## src/rtl/clock_div_pkg.sv

```systemverilog
// Shared constants and the configuration clamp for the programmable clock divider.
package clock_div_pkg;

    localparam int CNT_WIDTH_DEFAULT = 16;
    localparam int MIN_PERIOD        = 2;

    typedef struct packed {
        logic [31:0] period;
        logic [31:0] high;
    } clamp_t;

    // Works on 32-bit values so any CNT_WIDTH up to 32 can share one helper.
    function automatic clamp_t clamp_cfg(input logic [31:0] period, input logic [31:0] high);
        clamp_t r;
        r.period = (period < 32'(MIN_PERIOD)) ? 32'(MIN_PERIOD) : period;
        r.high   = (high > r.period) ? r.period : high;
        return r;
    endfunction

endpackage

```

## src/rtl/clock_div_cfg_shadow.sv

```systemverilog
// Configuration shadow register: clamps an accepted offer and holds it until
// the divider reaches a point where it may be applied.
module clock_div_cfg_shadow
    import clock_div_pkg::*;
#(
    parameter int CNT_WIDTH = CNT_WIDTH_DEFAULT
) (
    input  logic                 clk_in,
    input  logic                 rst_n,
    input  logic [CNT_WIDTH-1:0] i_cfg_period,
    input  logic [CNT_WIDTH-1:0] i_cfg_high,
    input  logic                 i_cfg_valid,
    input  logic                 i_consume,
    output logic                 o_cfg_ready,
    output logic                 o_apply,
    output logic [CNT_WIDTH-1:0] o_shadow_period,
    output logic [CNT_WIDTH-1:0] o_shadow_high
);

    logic                 r_pending;
    logic [CNT_WIDTH-1:0] r_shadow_period;
    logic [CNT_WIDTH-1:0] r_shadow_high;
    clamp_t               w_clamped;
    logic                 w_accept;

    assign w_clamped = clamp_cfg(32'(i_cfg_period), 32'(i_cfg_high));
    assign w_accept  = i_cfg_valid && !r_pending;

    // Accept and apply are mutually exclusive: accept needs !pending, apply needs pending.
    assign o_apply   = r_pending && i_consume;

    always_ff @(posedge clk_in or negedge rst_n) begin
        if (!rst_n) begin
            r_pending       <= 1'b0;
            r_shadow_period <= '0;
            r_shadow_high   <= '0;
        end else if (w_accept) begin
            r_pending       <= 1'b1;
            r_shadow_period <= CNT_WIDTH'(w_clamped.period);
            r_shadow_high   <= CNT_WIDTH'(w_clamped.high);
        end else if (o_apply) begin
            r_pending       <= 1'b0;
        end
    end

    assign o_cfg_ready     = !r_pending;
    assign o_shadow_period = r_shadow_period;
    assign o_shadow_high   = r_shadow_high;

endmodule

```

## src/rtl/clock_divider_prog.sv

```systemverilog
// Runtime-programmable clock divider with independent high time, tick strobe,
// phase sync and glitch-free configuration switching at period boundaries.
module clock_divider_prog
    import clock_div_pkg::*;
#(
    parameter int CNT_WIDTH  = CNT_WIDTH_DEFAULT,
    parameter int DIV_RESET  = 4,
    parameter int HIGH_RESET = 2
) (
    input  logic                 clk_in,
    input  logic                 rst_n,
    input  logic                 en,
    input  logic                 sync,
    input  logic [CNT_WIDTH-1:0] cfg_period,
    input  logic [CNT_WIDTH-1:0] cfg_high,
    input  logic                 cfg_valid,
    output logic                 cfg_ready,
    output logic                 clk_out,
    output logic                 tick,
    output logic [CNT_WIDTH-1:0] act_period,
    output logic [CNT_WIDTH-1:0] act_high
);

    logic [CNT_WIDTH-1:0] r_cnt;
    logic                 r_clk_out;
    logic                 r_tick;
    logic                 r_first;
    logic [CNT_WIDTH-1:0] r_act_period;
    logic [CNT_WIDTH-1:0] r_act_high;

    logic                 w_wrap;
    logic                 w_consume;
    logic                 w_apply;
    logic [CNT_WIDTH-1:0] w_shadow_period;
    logic [CNT_WIDTH-1:0] w_shadow_high;
    logic [CNT_WIDTH-1:0] w_cnt_next;
    logic [CNT_WIDTH-1:0] w_act_period_next;
    logic [CNT_WIDTH-1:0] w_act_high_next;

    assign w_wrap     = r_first || sync || (r_cnt == (r_act_period - CNT_WIDTH'(1)));
    // While idle the counter is parked at zero, so any pending config is safe to take.
    assign w_consume  = !en || w_wrap;
    assign w_cnt_next = w_wrap ? '0 : (r_cnt + CNT_WIDTH'(1));

    clock_div_cfg_shadow #(
        .CNT_WIDTH (CNT_WIDTH)
    ) u_cfg_shadow (
        .clk_in          (clk_in),
        .rst_n           (rst_n),
        .i_cfg_period    (cfg_period),
        .i_cfg_high      (cfg_high),
        .i_cfg_valid     (cfg_valid),
        .i_consume       (w_consume),
        .o_cfg_ready     (cfg_ready),
        .o_apply         (w_apply),
        .o_shadow_period (w_shadow_period),
        .o_shadow_high   (w_shadow_high)
    );

    assign w_act_period_next = w_apply ? w_shadow_period : r_act_period;
    assign w_act_high_next   = w_apply ? w_shadow_high   : r_act_high;

    always_ff @(posedge clk_in or negedge rst_n) begin
        if (!rst_n) begin
            r_cnt        <= '0;
            r_clk_out    <= 1'b0;
            r_tick       <= 1'b0;
            r_first      <= 1'b1;
            r_act_period <= CNT_WIDTH'(DIV_RESET);
            r_act_high   <= CNT_WIDTH'(HIGH_RESET);
        end else begin
            r_act_period <= w_act_period_next;
            r_act_high   <= w_act_high_next;
            if (en) begin
                r_cnt     <= w_cnt_next;
                r_clk_out <= (w_cnt_next < w_act_high_next);
                r_tick    <= w_wrap;
                r_first   <= 1'b0;
            end else begin
                r_cnt     <= '0;
                r_clk_out <= 1'b0;
                r_tick    <= 1'b0;
                r_first   <= 1'b1;
            end
        end
    end

    assign clk_out    = r_clk_out;
    assign tick       = r_tick;
    assign act_period = r_act_period;
    assign act_high   = r_act_high;

endmodule
```

## config.mk

```make
export PLATFORM = asap7
export DESIGN_NAME = clock_divider_prog
export DESIGN_NICKNAME = d
export VERILOG_FILES = /design/src/rtl/clock_div_pkg.sv /design/src/rtl/clock_div_cfg_shadow.sv /design/src/rtl/clock_divider_prog.sv
export SDC_FILE = /design/constraint.sdc
export NUM_CORES = 1
export LEC_CHECK = 0
export BUFFER_PORTS_ARGS = -buffer_cell BUFx2_ASAP7_75t_R
export CORE_AREA = 1 1 13.7 13.9
export CORNER = WC
export DETAILED_ROUTE_END_ITERATION = 10
export DIE_AREA = 0 0 14.7 14.9
export HOLD_SLACK_MARGIN = 8.0
export PLACE_DENSITY = 0.84
export SLEW_MARGIN = 20
export SYNTH_ARGS = -nofsm -noshare
export SYNTH_HDL_FRONTEND = slang
export SYNTH_SLANG_ARGS = --single-unit
```

## constraint.sdc

```tcl
# times in ps, capacitances in fF
create_clock -name clk_in -period 795 [get_ports clk_in]
set_input_delay 159 -clock clk_in [delete_from_list [all_inputs] [get_ports clk_in]]
set_output_delay 159 -clock clk_in [all_outputs]
set_load 0.5 [all_outputs]
```

## asap7_excerpts/config.mk

```make
# Excerpt of asap7/config.mk
# A value set with ?= is a default, which the design's own settings replace.
export DONT_USE_CELLS          = *x1p*_ASAP7* *xp*_ASAP7*
export DONT_USE_CELLS          += SDF* ICG*
export IO_PLACER_H             ?= M4
export IO_PLACER_V             ?= M5
export MIN_ROUTING_LAYER       ?= M2
export MIN_CLK_ROUTING_LAYER   ?= M4
export MAX_ROUTING_LAYER       ?= M7
```

## asap7_excerpts/tech.lef

```lef
# Excerpt of asap7/lef/asap7_tech_1x_201209.lef
LAYER M2
  TYPE ROUTING ;
  DIRECTION HORIZONTAL ;
  WIDTH 0.018 ;
  PITCH 0.045 0.036 ;
END M2
LAYER M3
  TYPE ROUTING ;
  DIRECTION VERTICAL ;
  PITCH 0.036 ;
  WIDTH 0.018 ;
END M3
LAYER M4
  TYPE ROUTING ;
  DIRECTION HORIZONTAL ;
  PITCH 0.048 ;
  WIDTH 0.024 ;
END M4
LAYER M5
  TYPE ROUTING ;
  DIRECTION VERTICAL ;
  PITCH 0.048 ;
  WIDTH 0.024 ;
END M5
LAYER M6
  TYPE ROUTING ;
  DIRECTION HORIZONTAL ;
  PITCH 0.064 ;
  WIDTH 0.032 ;
END M6
LAYER M7
  TYPE ROUTING ;
  DIRECTION VERTICAL ;
  PITCH 0.064 ;
  WIDTH 0.032 ;
  TYPE ROUTING ;
  DIRECTION VERTICAL ;
END M7
# Excerpt of asap7/lef/asap7sc7p5t_28_R_1x_220121a.lef
SITE asap7sc7p5t
  CLASS CORE ;
  SIZE 0.054 BY 0.270 ;
END asap7sc7p5t
```

## asap7_excerpts/setRC.tcl

```tcl
# Excerpt of asap7/setRC.tcl
# kohm/um and fF/um, for estimates until the routed wires are extracted.
set_layer_rc -layer M2 -resistance 4.62311E-02 -capacitance 1.84542E-01
set_layer_rc -layer M3 -resistance 3.63251E-02 -capacitance 1.53955E-01
set_layer_rc -layer M4 -resistance 2.03083E-02 -capacitance 1.89434E-01
set_layer_rc -layer M5 -resistance 1.93005E-02 -capacitance 1.71593E-01
set_layer_rc -layer M6 -resistance 1.18619E-02 -capacitance 1.76146E-01
set_layer_rc -layer M7 -resistance 1.25311E-02 -capacitance 1.47030E-01
set_wire_rc -signal -resistance 3.23151E-02 -capacitance 1.73323E-01
set_wire_rc -clock -resistance 5.13971E-02 -capacitance 1.44549E-01
```

## asap7_excerpts/cells.lib

```liberty
/* Excerpt of the cell library that the flow read, with its values unchanged. It holds, for a
   selection of cell families, the type with the most instances after synthesis of the first run. It
   also covers part of the worst setup path after layout of the first run. Some of that path's arcs
   have their delay table, with only the index points near the path's slews and loads. Units and
   nominal conditions, the same in each file, are given once. Other cells, attributes and tables are
   omitted. */
/* asap7/lib/NLDM/asap7sc7p5t_AO_RVT_SS_nldm_211120.lib.gz */
library (asap7sc7p5t_AO_RVT_SS_nldm_211120) {
  delay_model : table_lookup;
  capacitive_load_unit (1,ff);
  leakage_power_unit : "1pW";
  time_unit : "1ps";
  voltage_unit : "1V";
  nom_temperature : 100;
  nom_voltage : 0.63;
  operating_conditions (PVT_0P63V_100C) {
    process : 1;
    temperature : 100;
    voltage : 0.63;
  }
  cell (AO21x1_ASAP7_75t_R) {
    area : 0.08748;
    leakage_power () {
      value : 1595.57;
    }
    pin (Y) {
      direction : output;
      function : "(A1 * A2) + (B)";
    }
    pin (A1) {
      direction : input;
      capacitance : 0.514506;
    }
    pin (A2) {
      direction : input;
      capacitance : 0.528252;
    }
    pin (B) {
      direction : input;
      capacitance : 0.529141;
    }
  }
}
/* asap7/lib/NLDM/asap7sc7p5t_INVBUF_RVT_SS_nldm_220122.lib.gz */
library (asap7sc7p5t_INVBUF_RVT_SS_nldm_211120) {
  lu_table_template (delay_template_7x7_x1) {
    variable_1 : input_net_transition;
    variable_2 : total_output_net_capacitance;
  }
  cell (BUFx6f_ASAP7_75t_R) {
    area : 0.1458;
    pin (Y) {
      direction : output;
      function : "A";
      timing () {
        related_pin : "A";
        timing_sense : positive_unate;
        timing_type : combinational;
        cell_fall (delay_template_7x7_x1) {
          index_1 ("20, 40, 80");
          index_2 ("2.88, 5.76, 11.52, 23.04");
          values ( \
            "28.8082, 32.1925, 37.8381, 47.8333", \
            "35.6888, 39.0962, 44.7122, 54.6717", \
            "45.8207, 49.4843, 55.4354, 65.6246" \
          );
        }
      }
    }
    pin (A) {
      direction : input;
      capacitance : 1.11924;
    }
  }
  cell (INVx1_ASAP7_75t_R) {
    area : 0.04374;
    leakage_power () {
      value : 707.158;
    }
    pin (Y) {
      direction : output;
      function : "!A";
    }
    pin (A) {
      direction : input;
      capacitance : 0.578766;
    }
  }
}
/* asap7/lib/NLDM/asap7sc7p5t_OA_RVT_SS_nldm_211120.lib.gz */
library (asap7sc7p5t_OA_RVT_SS_nldm_211120) {
  lu_table_template (delay_template_7x7_x1) {
    variable_1 : input_net_transition;
    variable_2 : total_output_net_capacitance;
  }
  cell (OA211x2_ASAP7_75t_R) {
    area : 0.11664;
    pin (Y) {
      direction : output;
      function : "(A1 * B * C) + (A2 * B * C)";
      timing () {
        related_pin : "A2";
        timing_sense : positive_unate;
        timing_type : combinational;
        cell_fall (delay_template_7x7_x1) {
          index_1 ("5, 10, 20, 40");
          index_2 ("1.44, 2.88");
          values ( \
            "48.666, 54.7872", \
            "50.0065, 56.1222", \
            "52.4528, 58.554", \
            "58.2497, 64.3504" \
          );
        }
      }
    }
    pin (A1) {
      direction : input;
      capacitance : 0.452518;
    }
    pin (A2) {
      direction : input;
      capacitance : 0.481403;
    }
    pin (B) {
      direction : input;
      capacitance : 0.364942;
    }
    pin (C) {
      direction : input;
      capacitance : 0.375156;
    }
  }
  cell (OA21x2_ASAP7_75t_R) {
    area : 0.10206;
    leakage_power () {
      value : 2495.68;
    }
    pin (Y) {
      direction : output;
      function : "(A1 * B) + (A2 * B)";
    }
    pin (A1) {
      direction : input;
      capacitance : 0.513005;
    }
    pin (A2) {
      direction : input;
      capacitance : 0.542924;
    }
    pin (B) {
      direction : input;
      capacitance : 0.531608;
    }
  }
}
/* asap7/lib/NLDM/asap7sc7p5t_SEQ_RVT_SS_nldm_220123.lib */
library (asap7sc7p5t_SEQ_RVT_SS_nldm_220123) {
  cell (DFFASRHQNx1_ASAP7_75t_R) {
    area : 0.37908;
    leakage_power () {
      value : 4004.39;
    }
    pin (QN) {
      direction : output;
      function : "IQN";
    }
    pin (CLK) {
      direction : input;
      capacitance : 0.433982;
    }
    pin (D) {
      direction : input;
      capacitance : 0.527811;
    }
    pin (RESETN) {
      direction : input;
      capacitance : 0.704025;
    }
    pin (SETN) {
      direction : input;
      capacitance : 1.02641;
    }
    ff (IQN,IQNN) {
      clear : "!SETN";
      clocked_on : "CLK";
      next_state : "!D";
      preset : "!RESETN";
    }
  }
}
/* asap7/lib/NLDM/asap7sc7p5t_SIMPLE_RVT_SS_nldm_211120.lib.gz */
library (asap7sc7p5t_SIMPLE_RVT_SS_nldm_211120) {
  lu_table_template (delay_template_7x7_x1) {
    variable_1 : input_net_transition;
    variable_2 : total_output_net_capacitance;
  }
  cell (AND4x2_ASAP7_75t_R) {
    area : 0.11664;
    pin (Y) {
      direction : output;
      function : "(A * B * C * D)";
      timing () {
        related_pin : "D";
        timing_sense : positive_unate;
        timing_type : combinational;
        cell_rise (delay_template_7x7_x1) {
          index_1 ("20, 40");
          index_2 ("2.88, 5.76, 11.52");
          values ( \
            "62.7108, 74.7944, 95.4031", \
            "66.1273, 78.1732, 98.7874" \
          );
        }
      }
    }
    pin (A) {
      direction : input;
      capacitance : 0.551918;
    }
    pin (B) {
      direction : input;
      capacitance : 0.510145;
    }
    pin (C) {
      direction : input;
      capacitance : 0.506516;
    }
    pin (D) {
      direction : input;
      capacitance : 0.524189;
    }
  }
  cell (NAND2x1_ASAP7_75t_R) {
    area : 0.08748;
    leakage_power () {
      value : 1019.9;
    }
    pin (Y) {
      direction : output;
      function : "(!A) + (!B)";
    }
    pin (A) {
      direction : input;
      capacitance : 0.924899;
    }
    pin (B) {
      direction : input;
      capacitance : 0.924444;
    }
  }
  cell (OR3x1_ASAP7_75t_R) {
    area : 0.08748;
    pin (Y) {
      direction : output;
      function : "(A) + (B) + (C)";
      timing () {
        related_pin : "C";
        timing_sense : positive_unate;
        timing_type : combinational;
        cell_fall (delay_template_7x7_x1) {
          index_1 ("10, 20, 40");
          index_2 ("0.72, 1.44, 2.88");
          values ( \
            "44.2832, 49.8127, 58.8612", \
            "46.2898, 51.8108, 60.8392", \
            "49.9615, 55.4759, 64.4735" \
          );
        }
      }
    }
    pin (A) {
      direction : input;
      capacitance : 0.549179;
    }
    pin (B) {
      direction : input;
      capacitance : 0.510903;
    }
    pin (C) {
      direction : input;
      capacitance : 0.511424;
    }
  }
}
```

* Word level (Yosys, flattened, before mapping)
Index checks and enable logic that the tools add are counted.
** Operators by class
- Add/subtract/negate cells :: 2
- $lt $le $gt $ge :: 3
- Equal/unequal tests :: 1
- Multiplexer cells :: 10
- Reduce and logical (&&, ||, !) cells :: 8
** Operator list (count)
- $mux W16 :: 5
- $gt A16 B32 Y1 :: 1
- $add A16 B1 Y16 const B :: 1
- $eq A16 B16 Y1 :: 1
- $lt A16 B16 Y1 :: 1
- $lt A16 B2 Y1 const B :: 1
- $sub A16 B1 Y16 const B :: 1
- $mux W1 :: 5
- $logic_or A1 B1 Y1 :: 3
- $logic_and A1 B1 Y1 :: 2
- $logic_not A1 Y1 :: 2
- $reduce_bool A2 Y1 :: 1
** Word-level totals
- Register bits :: 84
- Input port bits :: 37
- Output and inout bits :: 35
- Logic and storage cells :: 33

* Longest topological paths before layout
Gate-level depths: netlist of the first run.
- Word-level depth :: 8
- Mapped depth :: 15
- Depth with buffers taken out :: 12

* By module
From an unflattened synthesis of the first run, not the netlist that was laid out.
** Unflattened totals
- Cells, all modules :: 685
- Area total of the unflattened synthesis :: 89.288 um2
** By module, submodules not included
- clock_divider_prog :: times used 1, cells an instance 422, area an instance 55.594 um2, seq. area each 19.333 um2
- clock_div_cfg_shadow :: times used 1, cells an instance 263, area an instance 33.694 um2, seq. area each 12.510 um2

* Least setup slack after synthesis of the first run
OpenSTA, ideal clock, no wires.
- Kind :: register to register
- Start :: register r_act_period[2] (netlist: act_period[2])
- End :: register r_clk_out (netlist: clk_out)
- Setup time :: 10.6 ps
- Arrival :: 775.9 ps
- Data required time :: 784.4 ps
- Setup slack :: 8.5 ps
- Stages on the path, launching flop included :: 15
- Path buffers :: 3
- Period minus slack after synthesis :: 786.5 ps
- Cell sequence :: DFFASRHQNx1 > AND4x2 > BUFx6f > AND4x2 > NOR3x1 > OR4x1 > OR5x1 > AND3x1 > BUFx6f > OA211x2 > OR4x1 > OA21x2 > OA211x2 > OA211x2 > BUFx6f
** On the way
- Word-level cells in the longest chain between the ends :: 8
- Elaborated cells between the ends (all ways) :: 9
- Those cells by class :: add/sub (1); order compare (1); eq/ne (1); mux (3); reduce/logical (3)
** Ends and longest elaborated chain
- start, declared :: RTL line clock_divider_prog.sv:28 : logic [CNT_WIDTH-1:0] r_act_period;
- start signal, assigned :: RTL line clock_divider_prog.sv:69 : r_act_period <= CNT_WIDTH'(DIV_RESET);
- start signal, assigned :: RTL line clock_divider_prog.sv:72 : r_act_period <= w_act_period_next;
- $sub A16 B1 Y16 * :: RTL line clock_divider_prog.sv:40 : assign w_wrap = r_first || sync || (r_cnt == (r_act_period - CNT_WIDTH'(1)));
- $eq A16 B16 Y1 * :: RTL line clock_divider_prog.sv:40
- $logic_or A1 B1 Y1 * :: RTL line clock_divider_prog.sv:40
- $logic_or A1 B1 Y1 :: RTL line clock_divider_prog.sv:42 : assign w_consume = !en || w_wrap;
- $logic_and A1 B1 Y1 :: RTL line clock_div_cfg_shadow.sv:30 : assign o_apply = r_pending && i_consume;
- $mux W16 :: RTL line clock_divider_prog.sv:61 : assign w_act_high_next = w_apply ? w_shadow_high : r_act_high;
- $lt A16 B16 Y1 * :: RTL line clock_divider_prog.sv:76 : r_clk_out <= (w_cnt_next < w_act_high_next);
- $mux W1 * :: RTL line clock_divider_prog.sv:74 : if (en) begin
- end signal, assigned :: RTL line clock_divider_prog.sv:76
- end, declared :: RTL line clock_divider_prog.sv:25 : logic r_clk_out;
Every way passes the cells marked *; elsewhere a longest branch is shown, timed or not.
A chain may end at the register's enable or synchronous reset.

* Final worst setup path of the first run
- Start :: register r_act_period[6] (netlist: act_period[6])
- End :: register r_clk_out (netlist: clk_out)
Same word-level chain as after synthesis.

* Cells and area after synthesis of the first run, for the excerpt's cell types
** Instances and area
- DFFASRHQNx1 :: count 84, total area 31.843 um2
- INVx1 :: count 83, total area 3.630 um2
- AO21x1 :: count 61, total area 5.336 um2
- OA21x2 :: count 57, total area 5.817 um2
- NAND2x1 :: count 35, total area 3.062 um2
- OR3x1 :: count 28, total area 2.449 um2
- OA211x2 :: count 10, total area 1.166 um2
- BUFx6f :: count 4, total area 0.583 um2
- AND4x2 :: count 2, total area 0.233 um2
- types not in the excerpt (35) :: count 262, total area 30.516 um2
- total :: count 626, total area 84.637 um2

* Cell delays on the worst setup path of the routed design of the first run
Extracted parasitics: loads include the wires, and delays are computed at the effective capacitance, not at the whole load.
** Launch
- Kind :: register to register
- Clock arrival at the launching flip-flop :: 95.5 ps
** Arcs
- DFFASRHQNx1 :: pins CLK -> QN, transitions rise -> rise, wire delay to the input 0.0 ps, input slew 39.7 ps, fanout 4, output load 2.92 fF, cell delay 109.5 ps
- BUFx3 :: pins A -> Y, transitions rise -> rise, wire delay to the input 0.4 ps, input slew 63.3 ps, fanout 2, output load 2.20 fF, cell delay 41.5 ps
- AND4x1 :: pins A -> Y, transitions rise -> rise, wire delay to the input 0.1 ps, input slew 18.8 ps, fanout 1, output load 0.95 fF, cell delay 44.4 ps
- AND4x2 :: pins D -> Y, transitions rise -> rise, wire delay to the input 0.1 ps, input slew 27.3 ps, fanout 4, output load 3.79 fF, cell delay 67.6 ps
- NOR3x1 :: pins C -> Y, transitions rise -> fall, wire delay to the input 0.4 ps, input slew 44.2 ps, fanout 1, output load 0.69 fF, cell delay 29.6 ps
- OR4x1 :: pins A -> Y, transitions fall -> fall, wire delay to the input 0.1 ps, input slew 27.6 ps, fanout 1, output load 0.69 fF, cell delay 54.0 ps
- OR5x1 :: pins E -> Y, transitions fall -> fall, wire delay to the input 0.1 ps, input slew 21.6 ps, fanout 4, output load 3.82 fF, cell delay 97.7 ps
- BUFx6f :: pins A -> Y, transitions fall -> fall, wire delay to the input 0.8 ps, input slew 60.5 ps, fanout 11, output load 7.74 fF, cell delay 45.7 ps
- AND2x4 :: pins B -> Y, transitions fall -> fall, wire delay to the input 1.2 ps, input slew 23.6 ps, fanout 8, output load 6.53 fF, cell delay 39.1 ps
- OA21x2 :: pins A2 -> Y, transitions fall -> fall, wire delay to the input 0.3 ps, input slew 27.6 ps, fanout 3, output load 2.15 fF, cell delay 45.1 ps
- OR3x1 :: pins C -> Y, transitions fall -> fall, wire delay to the input 0.3 ps, input slew 21.8 ps, fanout 1, output load 1.00 fF, cell delay 48.7 ps
- MAJx2 :: pins C -> Y, transitions fall -> fall, wire delay to the input 0.1 ps, input slew 21.6 ps, fanout 1, output load 0.87 fF, cell delay 43.8 ps
- OA211x2 :: pins A2 -> Y, transitions fall -> fall, wire delay to the input 0.1 ps, input slew 16.0 ps, fanout 1, output load 0.47 fF, cell delay 47.4 ps
- OA211x2 :: pins C -> Y, transitions fall -> fall, wire delay to the input 0.0 ps, input slew 19.4 ps, fanout 1, output load 0.55 fF, cell delay 56.2 ps
** At the end point
- Arrival :: 869.6 ps
- Data required time :: 885.7 ps
- Setup slack :: 16.0 ps

==> flow_summary_export.csv, run 1 <==
group,metric,value,unit
outcome,status,"completed",
synth,yosysMostFrequentCell,"DFFASRHQNx1",
power_and_ir_drop,p_seq_frac,0.364,
synth,synth_flop_cell,"DFFASRHQNx1",
sta,whs,90.5,ps
drt,routed_via_density,7.25,
critical_path,critPathKind,"reg2reg",
synth,synth-xor-area-share,0.0872,
hold_path,min_from,"u_cfg_shadow.o_shadow_high[0]$_DFFE_PN0P_",
power_and_ir_drop,clkPwrFrac,0.127,
drt,dr.pass1.iters,3,
sta,slew_violations,0,
critical_path,crit_family,"simple AND/OR/NAND/NOR gates",
sta,skew,6.59,ps
clocking,insertion_delay,96,ps
synth,synthCells,626,
hold_path,hold_path.class,"reg2reg",
die,initial_utilization,0.528,
synth,synth_comb_area_leader,"simple AND/OR/NAND/NOR gates",
drt,ant_nets,0,
synth,synth_compound_area_frac,0.216,
final_layout,drive_gt1_frac,0.359,
drt,routedWlPerCell,2.06,um
hold_path,holdPathEnd,"u_cfg_shadow.o_shadow_high[0]$_DFFE_PN0P_",
synth,synthDistinctLibCells,44,
sta,rsz0062_at_grt,"false",
sta,fin_crit,779,ps
die,die_y,14.9,um
synth,yosys.area.top_type,"DFFASRHQNx1",
critical_path,critical_path_buf_inv_count,2,
critical_path,reg2reg_from,"act_period[6]$_DFFE_PN0P_",
sta,worst_pin_slew,227,ps
grt,grt_pass1_vias,5816,
sta,hold_viol_final,0,
hold_path,whs_path_depth,1,
drt,drc_errors,0,
clocking,cts_tree,"done",
power_and_ir_drop,leakage,0.948,uW
job,drv_cap,0,
final_layout,syn2layout_area_growth,16.7,%
clocking,cts_hold_buf,0,
synth,syn_area,84.6,um^2
clocking,path_clk_slew,40,ps
power_and_ir_drop,power_density,4840,nW/um^2
power_and_ir_drop,power.switching,180,uW
place,gp_congestion,0.579,
power_and_ir_drop,swShare,0.378,
final_layout,fin_cells,896,
synth,yosys.area.top_type_share,0.376,
synth,synthArstFlopShare,1.00,
grt,grt_pass1_wl,2.87,mm
power_and_ir_drop,irDropWorstVdd,1350,uV
sta,setup_viol,0,
place,detailed_place_hpwl,1.46,mm
drt,via_count,6492,
clocking,cts.sinks,84,
clocking,clock_path_buffers,2,
die,num_rows,47,
sta,slew_headroom,0.291,
sta,fin_tns_setup,0,ps
critical_path,cp_slowest_cell,"DFFASRHQNx1",
critical_path,path_depth,13,
grt,grt_use_total,0.103,
critical_path,end_kind,"flip-flop",
critical_path,r2r-end,"clk_out$_DFF_PN0_",
drt,drt_iter0_drc,157,
critical_path,cp-start-kind,"flip-flop",
critical_path,r2r_cells,13,
power_and_ir_drop,pwr-share-comb,0.509,
sta,fin_crit_sh,0.980,
die,coreArea,160,um^2
synth,ys_seq_area_frac,0.376,
die,dieWidth,14.7,um
power_and_ir_drop,power.internal,296,uW
synth,yosysWarnings,1,
final_layout,num-nets-final,835,
critical_path,cpMostUsedCell,"OA211x2",
clocking,numCtsBuffers,9,
die,die-area,219,um^2
synth,avgSynthCellArea,0.135,um^2
place,portBuffers,71,
grt,grt-ovfl-total,0,
clocking,cts_max_level,3,
critical_path,crit_chain,"BUFx3 > AND4x1 > AND4x2 > NOR3x1 > OR4x1 > OR5x1 > BUFx6f > AND2x4 > OA21x2 > OR3x1 > MAJx2 > OA211x2 > OA211x2",
sta,fmax,1.28,GHz
critical_path,cp.required,886,ps
clocking,root_buffer,"BUFx4",
synth,synthTopCellsByCount,"84 x DFFASRHQNx1, 83 x INVx1, 61 x AO21x1",
die,ios,72,
grt,grt_max_degree,48,
final_layout,antennaDiodeCount,0,
synth,synthAdderAreaFrac,0.0171,
synth,synth_area_leaders,"DFFASRHQNx1 38%, OA21x2 6.9%, AO21x1 6.3%",
critical_path,critPathMaxFanout,11,
place,dp_cells,871,
synth,ys_ff_latch,84,
critical_path,critical_path_arrival,870,ps
drt,wirelength,1.84,mm
synth,synth-simple-area-share,0.231,
critical_path,regToRegSetupSlack,16,ps
critical_path,slowest_delay,110,ps
-- power groups by stage --
stage / Combinational, uW / Clock [uW] / Sequential, uW
after floorplan: 184 / 0 / 173
after detailed placement: 235 / 0 / 177
after global placement: 230 / 0 / 176
after global routing: 254 / 64.2 / 176
after CTS: 238 / 61.1 / 173
final: 243 / 60.8 / 174
-- kinds of logic (layout without fill, tap and decap cells) --
kind of cell	Yosys count	count (layout)
buffers and inverters	113	206
other	1	84
flip-flops	84	84
adder cells (fa/ha/maj)	11	11
AND/OR/NAND/NOR	202	202
XOR/XNOR	46	46
AO/OA/AOI/OAI	169	169
-- worst max-delay path by stage --
stage,start,end,slack [ps]
floorplan,act_period[2]$_DFFE_PN1P_,clk_out$_DFF_PN0_,8
global placement,act_period[3]$_DFFE_PN0P_,clk_out$_DFF_PN0_,20
detailed placement,act_period[2]$_DFFE_PN1P_,clk_out$_DFF_PN0_,4
CTS,act_period[2]$_DFFE_PN1P_,clk_out$_DFF_PN0_,0.002
global route,act_period[2]$_DFFE_PN1P_,clk_out$_DFF_PN0_,0.1
finish,act_period[6]$_DFFE_PN0P_,clk_out$_DFF_PN0_,16
-- placed cells by master, fill, tap and decap left out, drive strengths merged, types with 6 or more instances in the layout --
cell type,synthesis,routed
AND2,19,19
AND3,31,31
AND4,17,17
AO21,61,61
AO221,6,6
AOI21,10,10
BUF,28,117
DFFASRHQN,84,84
INV,85,89
MAJ,11,11
NAND2,36,36
NAND3,6,6
NOR2,30,30
NOR3,6,6
OA21,57,57
OA211,10,10
OAI21,8,8
OR2,8,8
OR3,28,28
OR4,13,13
TIEHI,1,84
XNOR2,29,29
XOR2,17,17
-- registers in the layout, summed over array words and instances, names as in the netlist --
name,count
act_high,16
act_period,16
r_cnt,16
u_cfg_shadow.o_shadow_high,16
u_cfg_shadow.o_shadow_period,16
clk_out,1
r_first,1
tick,1
u_cfg_shadow.r_pending,1
-- metrics by stage --
step / worst slack [ps] / util / area (um^2) / total power [uW]
after floorplan: 8.49 / - / 88.3 / 357
after global placement: 19.9 / 0.596 / 95.6 / 406
after detailed placement: 4.04 / 0.599 / 96.0 / 412
after CTS: 0.00155 / 0.610 / 97.9 / 473
after global routing: 0.111 / 0.616 / 98.8 / 495
final: 16.0 / 0.616 / 98.8 / 478
-- worst reg2reg max path: cells and delay by family, from the launching register on --
kind / cells / stage delay [ps]
fa+ha+maj: 1 / 44
simple gates: 7 / 383
buf+inv: 2 / 88
flops: 1 / 110
compound gates: 3 / 149
-- layer usage --
layer  track usage  vias to the layer above  wire, um
M1               -                     2407         -
M2           0.224                     3536       615
M3           0.214                      497       954
M4          0.0294                       52       212
M5          0.0344                        0        60
M6               0                        0         0
M7               0                        -         0
-- what timing repair did --
item	CTS	global route
endpoints found under the setup margin	1	1
pin swaps	1	2
resized for setup	0	6
setup buffers	2	8
-- layout make-up --
| type | instances | area [um^2] |
|---|---|---|
| tie | 84 | 3.67 |
| multi-input combinational | 428 | 46.7 |
| tap | 94 | 2.74 |
| inverter | 85 | 3.75 |
| clock inverter | 4 | 0.394 |
| timing repair buffer | 106 | 8.41 |
| fill | 825 | 61.6 |
| sequential | 84 | 31.8 |
| clock buffer | 11 | 1.30 |
Power figures use the tool's default switching activity.
==> run 2: changes to the inputs <==
--- a/config.mk
+++ b/config.mk
@@ -12,6 +12,7 @@
 export DIE_AREA = 0 0 14.7 14.9
 export HOLD_SLACK_MARGIN = 8.0
 export PLACE_DENSITY = 0.84
+export REMOVE_ABC_BUFFERS = 1
 export SLEW_MARGIN = 20
 export SYNTH_ARGS = -nofsm -noshare
 export SYNTH_HDL_FRONTEND = slang
==> flow_summary_export.csv, run 2 (same netlist as run 1, synthesis figures left out) <==
group,metric,value,unit
sta,setup_viol,0,
final_layout,syn2layout_area_growth,19.1,%
critical_path,end_kind,"flip-flop",
critical_path,critical_path_arrival,884,ps
clocking,path_clk_slew,45,ps
grt,grt_use_m3,0.215,
grt,grt-ovfl-total,0,
sta,slew_headroom,0.317,
critical_path,endpoint,"clk_out$_DFF_PN0_",
drt,drt_iter0_drc,175,
grt,grt.busiest_layer,"M2",
clocking,clock_path_buffers,2,
hold_path,hold_path.class,"in2async",
drt,drc_errors,0,
clocking,numCtsBuffers,9,
die,ios,72,
die,die-area,219,um^2
final_layout,num-nets-final,853,
drt,dr.pass1.iters,4,
place,gp_congestion,0.576,
grt,grt_pass1_wl,2.89,mm
critical_path,critical_path_buf_inv_count,1,
job,drv_cap,0,
critical_path,crit_family,"simple AND/OR/NAND/NOR gates",
critical_path,r2r-end,"clk_out$_DFF_PN0_",
final_layout,final_cell_mix,"112 x BUFx2, 84 x DFFASRHQNx1, 84 x TIEHIx1",
sta,fin_crit_sh,0.994,
sta,whs,48.4,ps
sta,worst_pin_slew,219,ps
power_and_ir_drop,power_density,4820,nW/um^2
die,initial_utilization,0.528,
critical_path,cp.required,889,ps
grt,grt_pass1_vias,5860,
clocking,insertion_delay,99,ps
clocking,cts_tree,"done",
final_layout,antennaDiodeCount,0,
drt,wirelength,1.95,mm
critical_path,crit_start,"act_period[5]$_DFFE_PN0P_",
sta,hold_viol_final,0,
critical_path,critPathKind,"reg2reg",
drt,ant_nets,0,
critical_path,regToRegSetupSlack,4,ps
critical_path,reg2reg_from,"act_period[5]$_DFFE_PN0P_",
sta,fin_crit,791,ps
die,die_y,14.9,um
clocking,root_buffer,"BUFx4",
clocking,cts.sinks,84,
critical_path,cp_slowest_cell,"DFFASRHQNx1",
sta,finalWorstSetupSlack,4.42,ps
outcome,status,"completed",
power_and_ir_drop,irDropWorstVdd,1380,uV
sta,fmax,1.26,GHz
grt,groute.layer.m2.usage,0.232,
die,coreArea,160,um^2
sta,slew_violations,0,
sta,rsz0062_at_grt,"true",
power_and_ir_drop,leakage,0.962,uW
critical_path,cp-start-kind,"flip-flop",
critical_path,crit_chain,"AND4x1 > AND4x1 > XNOR2x2 > OR4x1 > OR5x1 > BUFx3 > AND2x4 > OA21x2 > OR3x1 > MAJx2 > OA211x2 > OA211x2",
place,portBuffers,71,
sta,skew,8.42,ps
critical_path,slowest_delay,110,ps
grt,m4_usage,0.0305,
grt,grt_use_total,0.103,
critical_path,r2r_cells,12,
drt,routedWlPerCell,2.14,um
grt,grt_max_degree,60,
die,dieWidth,14.7,um
clocking,cts_max_level,3,
place,detailed_place_hpwl,1.47,mm
final_layout,final_common_cell,"BUFx2",
sta,fin_tns_setup,0,ps
place,dp_slack,-3.56,ps
drt,routed_via_density,7.22,
die,num_rows,47,
critical_path,critPathMaxFanout,6,
drt,via_count,6609,
critical_path,path_depth,12,
final_layout,drive_gt1_frac,0.375,
run 2: changes by cell type in the layout (fill, tap and decap cells not counted), sizes merged:
cell and change:
AND4 +1, AND5 +1, BUF +14, INV +1
CKINVDC +2
run 2: what timing repair did:
action / in CTS / in global routing
gates cloned: 0 / 2
setup buffers: 4 / 12
pin swaps: 2 / 13
resized for setup: 1 / 9
hold buffers: 0 / 0
setup endpoints to repair: 1 / 1
run 2: where the power goes:
group | internal (uW) | leakage (uW) | switching (uW) | total, uW
combinational | 132 | 0.734 | 120 | 252
sequential | 144 | 0.202 | 29.9 | 174
clock | 20.7 | 0.0269 | 38.8 | 59.5
total | 296 | 0.962 | 189 | 486
run 2: layout make-up:
type                            count  area, um^2
Fill cell                         761        59.6
Multi-Input combinational cell    430        47.1
Sequential cell                    84        31.8
Timing Repair Buffer              122        9.64
Inverter                           85        3.75
Tie cell                           84        3.67
Tap cell                           94        2.74
Clock inverter                      7        1.14
Clock buffer                        9       0.919
run 2: layer usage:
| metal | share of wire | wire length [um] | vias to the layer above |
|---|---|---|---|
| M2 | 0.32 | 633 | 3557 |
| M5 | 0.027 | 52 | 2 |
| M6 | 0 | 0 | 0 |
| M3 | 0.53 | 1030 | 543 |
| M7 | 0 | 0 | - |
| M1 | - | - | 2451 |
| M4 | 0.12 | 236 | 56 |
run 2: how the worst min path moves through the flow:
stage	from	end	slack, ps	cells past startpoint
after global routing	rst_n	r_cnt[14]$_DFF_PN0_	43	1
after CTS	en	r_first$_DFF_PN1_	84	2
final	rst_n	r_cnt[14]$_DFF_PN0_	48	1
after floorplan	u_cfg_shadow.o_shadow_high[0]$_DFFE_PN0P_	u_cfg_shadow.o_shadow_high[0]$_DFFE_PN0P_	81	1
after global placement	u_cfg_shadow.o_shadow_high[0]$_DFFE_PN0P_	u_cfg_shadow.o_shadow_high[0]$_DFFE_PN0P_	90	1
after detailed placement	u_cfg_shadow.o_shadow_high[0]$_DFFE_PN0P_	u_cfg_shadow.o_shadow_high[0]$_DFFE_PN0P_	93	1
run 2: stage by stage:
stage	cell area, um^2	cells	power, uW	utilization
after floorplan	85.9	681	351	-
after global placement	96.4	879	409	0.601
after detailed placement	96.4	879	414	0.601
after CTS	98.8	899	473	0.616
after global routing	101	915	502	0.628
final	101	915	486	0.628
==> run 3: changes to the inputs <==
--- a/config.mk
+++ b/config.mk
@@ -6,14 +6,17 @@
 export NUM_CORES = 1
 export LEC_CHECK = 0
 export BUFFER_PORTS_ARGS = -buffer_cell BUFx2_ASAP7_75t_R
-export CORE_AREA = 1 1 13.7 13.9
+export CORE_AREA = 1 1 14 14.2
 export CORNER = WC
 export DETAILED_ROUTE_END_ITERATION = 10
-export DIE_AREA = 0 0 14.7 14.9
+export DIE_AREA = 0 0 15 15.2
 export HOLD_SLACK_MARGIN = 8.0
 export PLACE_DENSITY = 0.84
 export REMOVE_ABC_BUFFERS = 1
+export SETUP_SLACK_MARGIN = 30.0
 export SLEW_MARGIN = 20
 export SYNTH_ARGS = -nofsm -noshare
 export SYNTH_HDL_FRONTEND = slang
+export SYNTH_HIERARCHICAL = 1
+export SYNTH_MINIMUM_KEEP_SIZE = 0
 export SYNTH_SLANG_ARGS = --single-unit
==> flow_summary_export.csv, run 3 <==
group,metric,value,unit
drt,wirelength,1.91,mm
final_layout,syn2layout_area_growth,19.7,%
clocking,cts_tree,"done",
place,dp_cells,991,
final_layout,final_util,0.637,
sta,fmax,1.12,GHz
final_layout,final_cell_mix,"158 x BUFx2, 115 x INVx1, 84 x DFFASRHQNx1, 84 x TIEHIx1, 64 x AO21x1",
synth,synth-xor-area-share,0.0578,
drt,drc_errors,0,
job,drv_cap,0,
drt,ant_nets,0,
clocking,clock_path_buffers,2,
synth,synthAdderAreaFrac,0.00735,
sta,worst_pin_slew,233,ps
die,coreArea,168,um^2
sta,fin_tns_setup,-101,ps
die,num_rows,48,
clocking,cts.sinks,84,
place,gp_congestion,0.596,
hold_path,hold_path.class,"reg2reg",
synth,syn_area,89.3,um^2
synth,avgSynthCellArea,0.130,um^2
die,die-area,228,um^2
place,portBuffers,71,
clocking,path_clk_slew,39,ps
critical_path,cp-start-kind,"flip-flop",
clocking,cts_max_level,3,
synth,synth_flop_cell,"DFFASRHQNx1",
critical_path,critPathMaxFanout,8,
grt,grt-ovfl-total,0,
synth,synth-simple-area-share,0.207,
final_layout,fin_cells,1012,
drt,drt_iter0_drc,192,
synth,synth_compound_area_frac,0.264,
critical_path,critPathKind,"reg2reg",
sta,finalWorstSetupSlack,-101,ps
grt,grt_pass1_wl,3.08,mm
die,dieWidth,15,um
sta,fin_crit,896,ps
clocking,numCtsBuffers,9,
sta,rsz0062_at_grt,"true",
synth,yosys.area.top_type_share,0.357,
power_and_ir_drop,power_density,4890,nW/um^2
synth,ys_seq_area_frac,0.357,
synth,synthArstFlopShare,1.00,
drt,via_count,7034,
final_layout,num-nets-final,949,
outcome,violations,"negative setup slack",
sta,skew,7.80,ps
synth,yosys.area.top_type,"DFFASRHQNx1",
power_and_ir_drop,leakage,1.07,uW
synth,synth_area_leaders,"DFFASRHQNx1 36%, AO21x1 6.3%, INVx1 5.7%",
synth,yosysMostFrequentCell,"INVx1",
sta,setup_viol,1,
synth,ys_ff_latch,84,
power_and_ir_drop,finalPower,522,uW
drt,routedWlPerCell,1.88,um
sta,hold_viol_final,0,
drt,dr.pass1.iters,4,
critical_path,end_kind,"flip-flop",
synth,synth_comb_area_leader,"compound AO/OA/AOI/OAI gates",
die,ios,72,
final_layout,drive_gt1_frac,0.381,
final_layout,antennaDiodeCount,0,
clocking,cts_hold_buf,0,
clocking,root_buffer,"BUFx4",
synth,synthTopCellsByCount,"116 x INVx1, 84 x DFFASRHQNx1, 64 x AO21x1",
clocking,insertion_delay,96,ps
sta,slew_violations,0,
sta,whs,83.6,ps
final_layout,final_common_cell,"BUFx2",
place,detailed_place_hpwl,1.53,mm
power_and_ir_drop,irDropWorstVdd,1400,uV
sta,fin_crit_sh,1.13,
grt,grt_max_degree,57,
outcome,status,"complete, but fails checks",
synth,synthDistinctLibCells,50,
critical_path,cp.required,863,ps
grt,grt_pass1_vias,6410,
synth,synthCells,685,
drt,routed_via_density,6.95,
grt,grt_use_total,0.104,
die,initial_utilization,0.532,
die,die_y,15.2,um
synth,yosysWarnings,33,
critical_path,critical_path_arrival,965,ps
sta,slew_headroom,0.271,
## run 3: worst max-delay path: stages, from the launching register on
cell and delay, ps:
DFFASRHQNx1 101, BUFx3 41, XOR2x2 45, OA21x2 28, OR4x1 63, OR3x1 47, OR4x1 56, OA21x2 42
NAND2x1 22, AND2x2 40, INVx3 18, BUFx6f 33, BUFx12f 30, AO21x1 44, INVx1 27, NOR3x1 25
AO32x1 47, AO32x1 49, AO32x1 50, NAND2x1 18, OA211x2 40
## run 3: what timing repair did
item                                    CTS  global route
pin swaps                                 2             0
gates resized for setup                   3             4
gates cloned                              0             1
setup buffers                             4             1
endpoints found under the setup margin    1             1
## run 3: final timing paths
kind	startpoint	to	slack [ps]	cells after the start
max	act_period[1]$_DFFE_PN0P_	clk_out$_DFF_PN0_	-101	20
min	u_cfg_shadow/o_shadow_high[11]$_DFFE_PN0P_	u_cfg_shadow/o_shadow_high[11]$_DFFE_PN0P_	84	1
max reg2reg	act_period[1]$_DFFE_PN0P_	clk_out$_DFF_PN0_	-101	20
min reg2reg	u_cfg_shadow/o_shadow_high[11]$_DFFE_PN0P_	u_cfg_shadow/o_shadow_high[11]$_DFFE_PN0P_	84	1
max in group asynchronous	rst_n	act_period[12]$_DFFE_PN0P_	486	2
min in group asynchronous	rst_n	tick$_DFF_PN0_	94	1
## run 3: logic make-up (layout without fill, tap and decap cells)
kind of cell | count (synthesis) | after routing
XOR/XNOR | 32 | 32
adder cells (fa/ha/maj) | 5 | 5
other | 2 | 84
flip-flops | 84 | 84
AO/OA/AOI/OAI | 208 | 208
AND/OR/NAND/NOR | 193 | 193
buffers and inverters | 161 | 310
## run 3: where the power goes
part	internal (uW)	switching [uW]
clock	25.0	35.1
sequential	141	21.9
combinational	155	143
total	321	200
## run 3: area by class of cell
type / instances / area [um^2]
tie: 84 / 3.67
inverter: 116 / 5.10
multi-input combinational: 438 / 47.9
clock inverter: 4 / 0.598
tap: 96 / 2.80
fill: 869 / 61.0
clock buffer: 11 / 1.27
sequential: 84 / 31.8
timing repair buffer: 179 / 13.7
## run 3: metal layers
layer	vias up	routed length, um	track usage
M5	0	43	0.0250
M3	511	963	0.216
M4	50	235	0.0270
M1	2685	-	-
M6	0	0	0
M7	-	0	0
M2	3788	663	0.236
## run 3: stage by stage
stage / instance area, um^2 / worst slack [ps]
finish: 107 / -101
global route: 107 / -128
CTS: 107 / -95.4
detailed placement: 104 / -98.1
global placement: 104 / -94.6
floorplan: 88.4 / -496
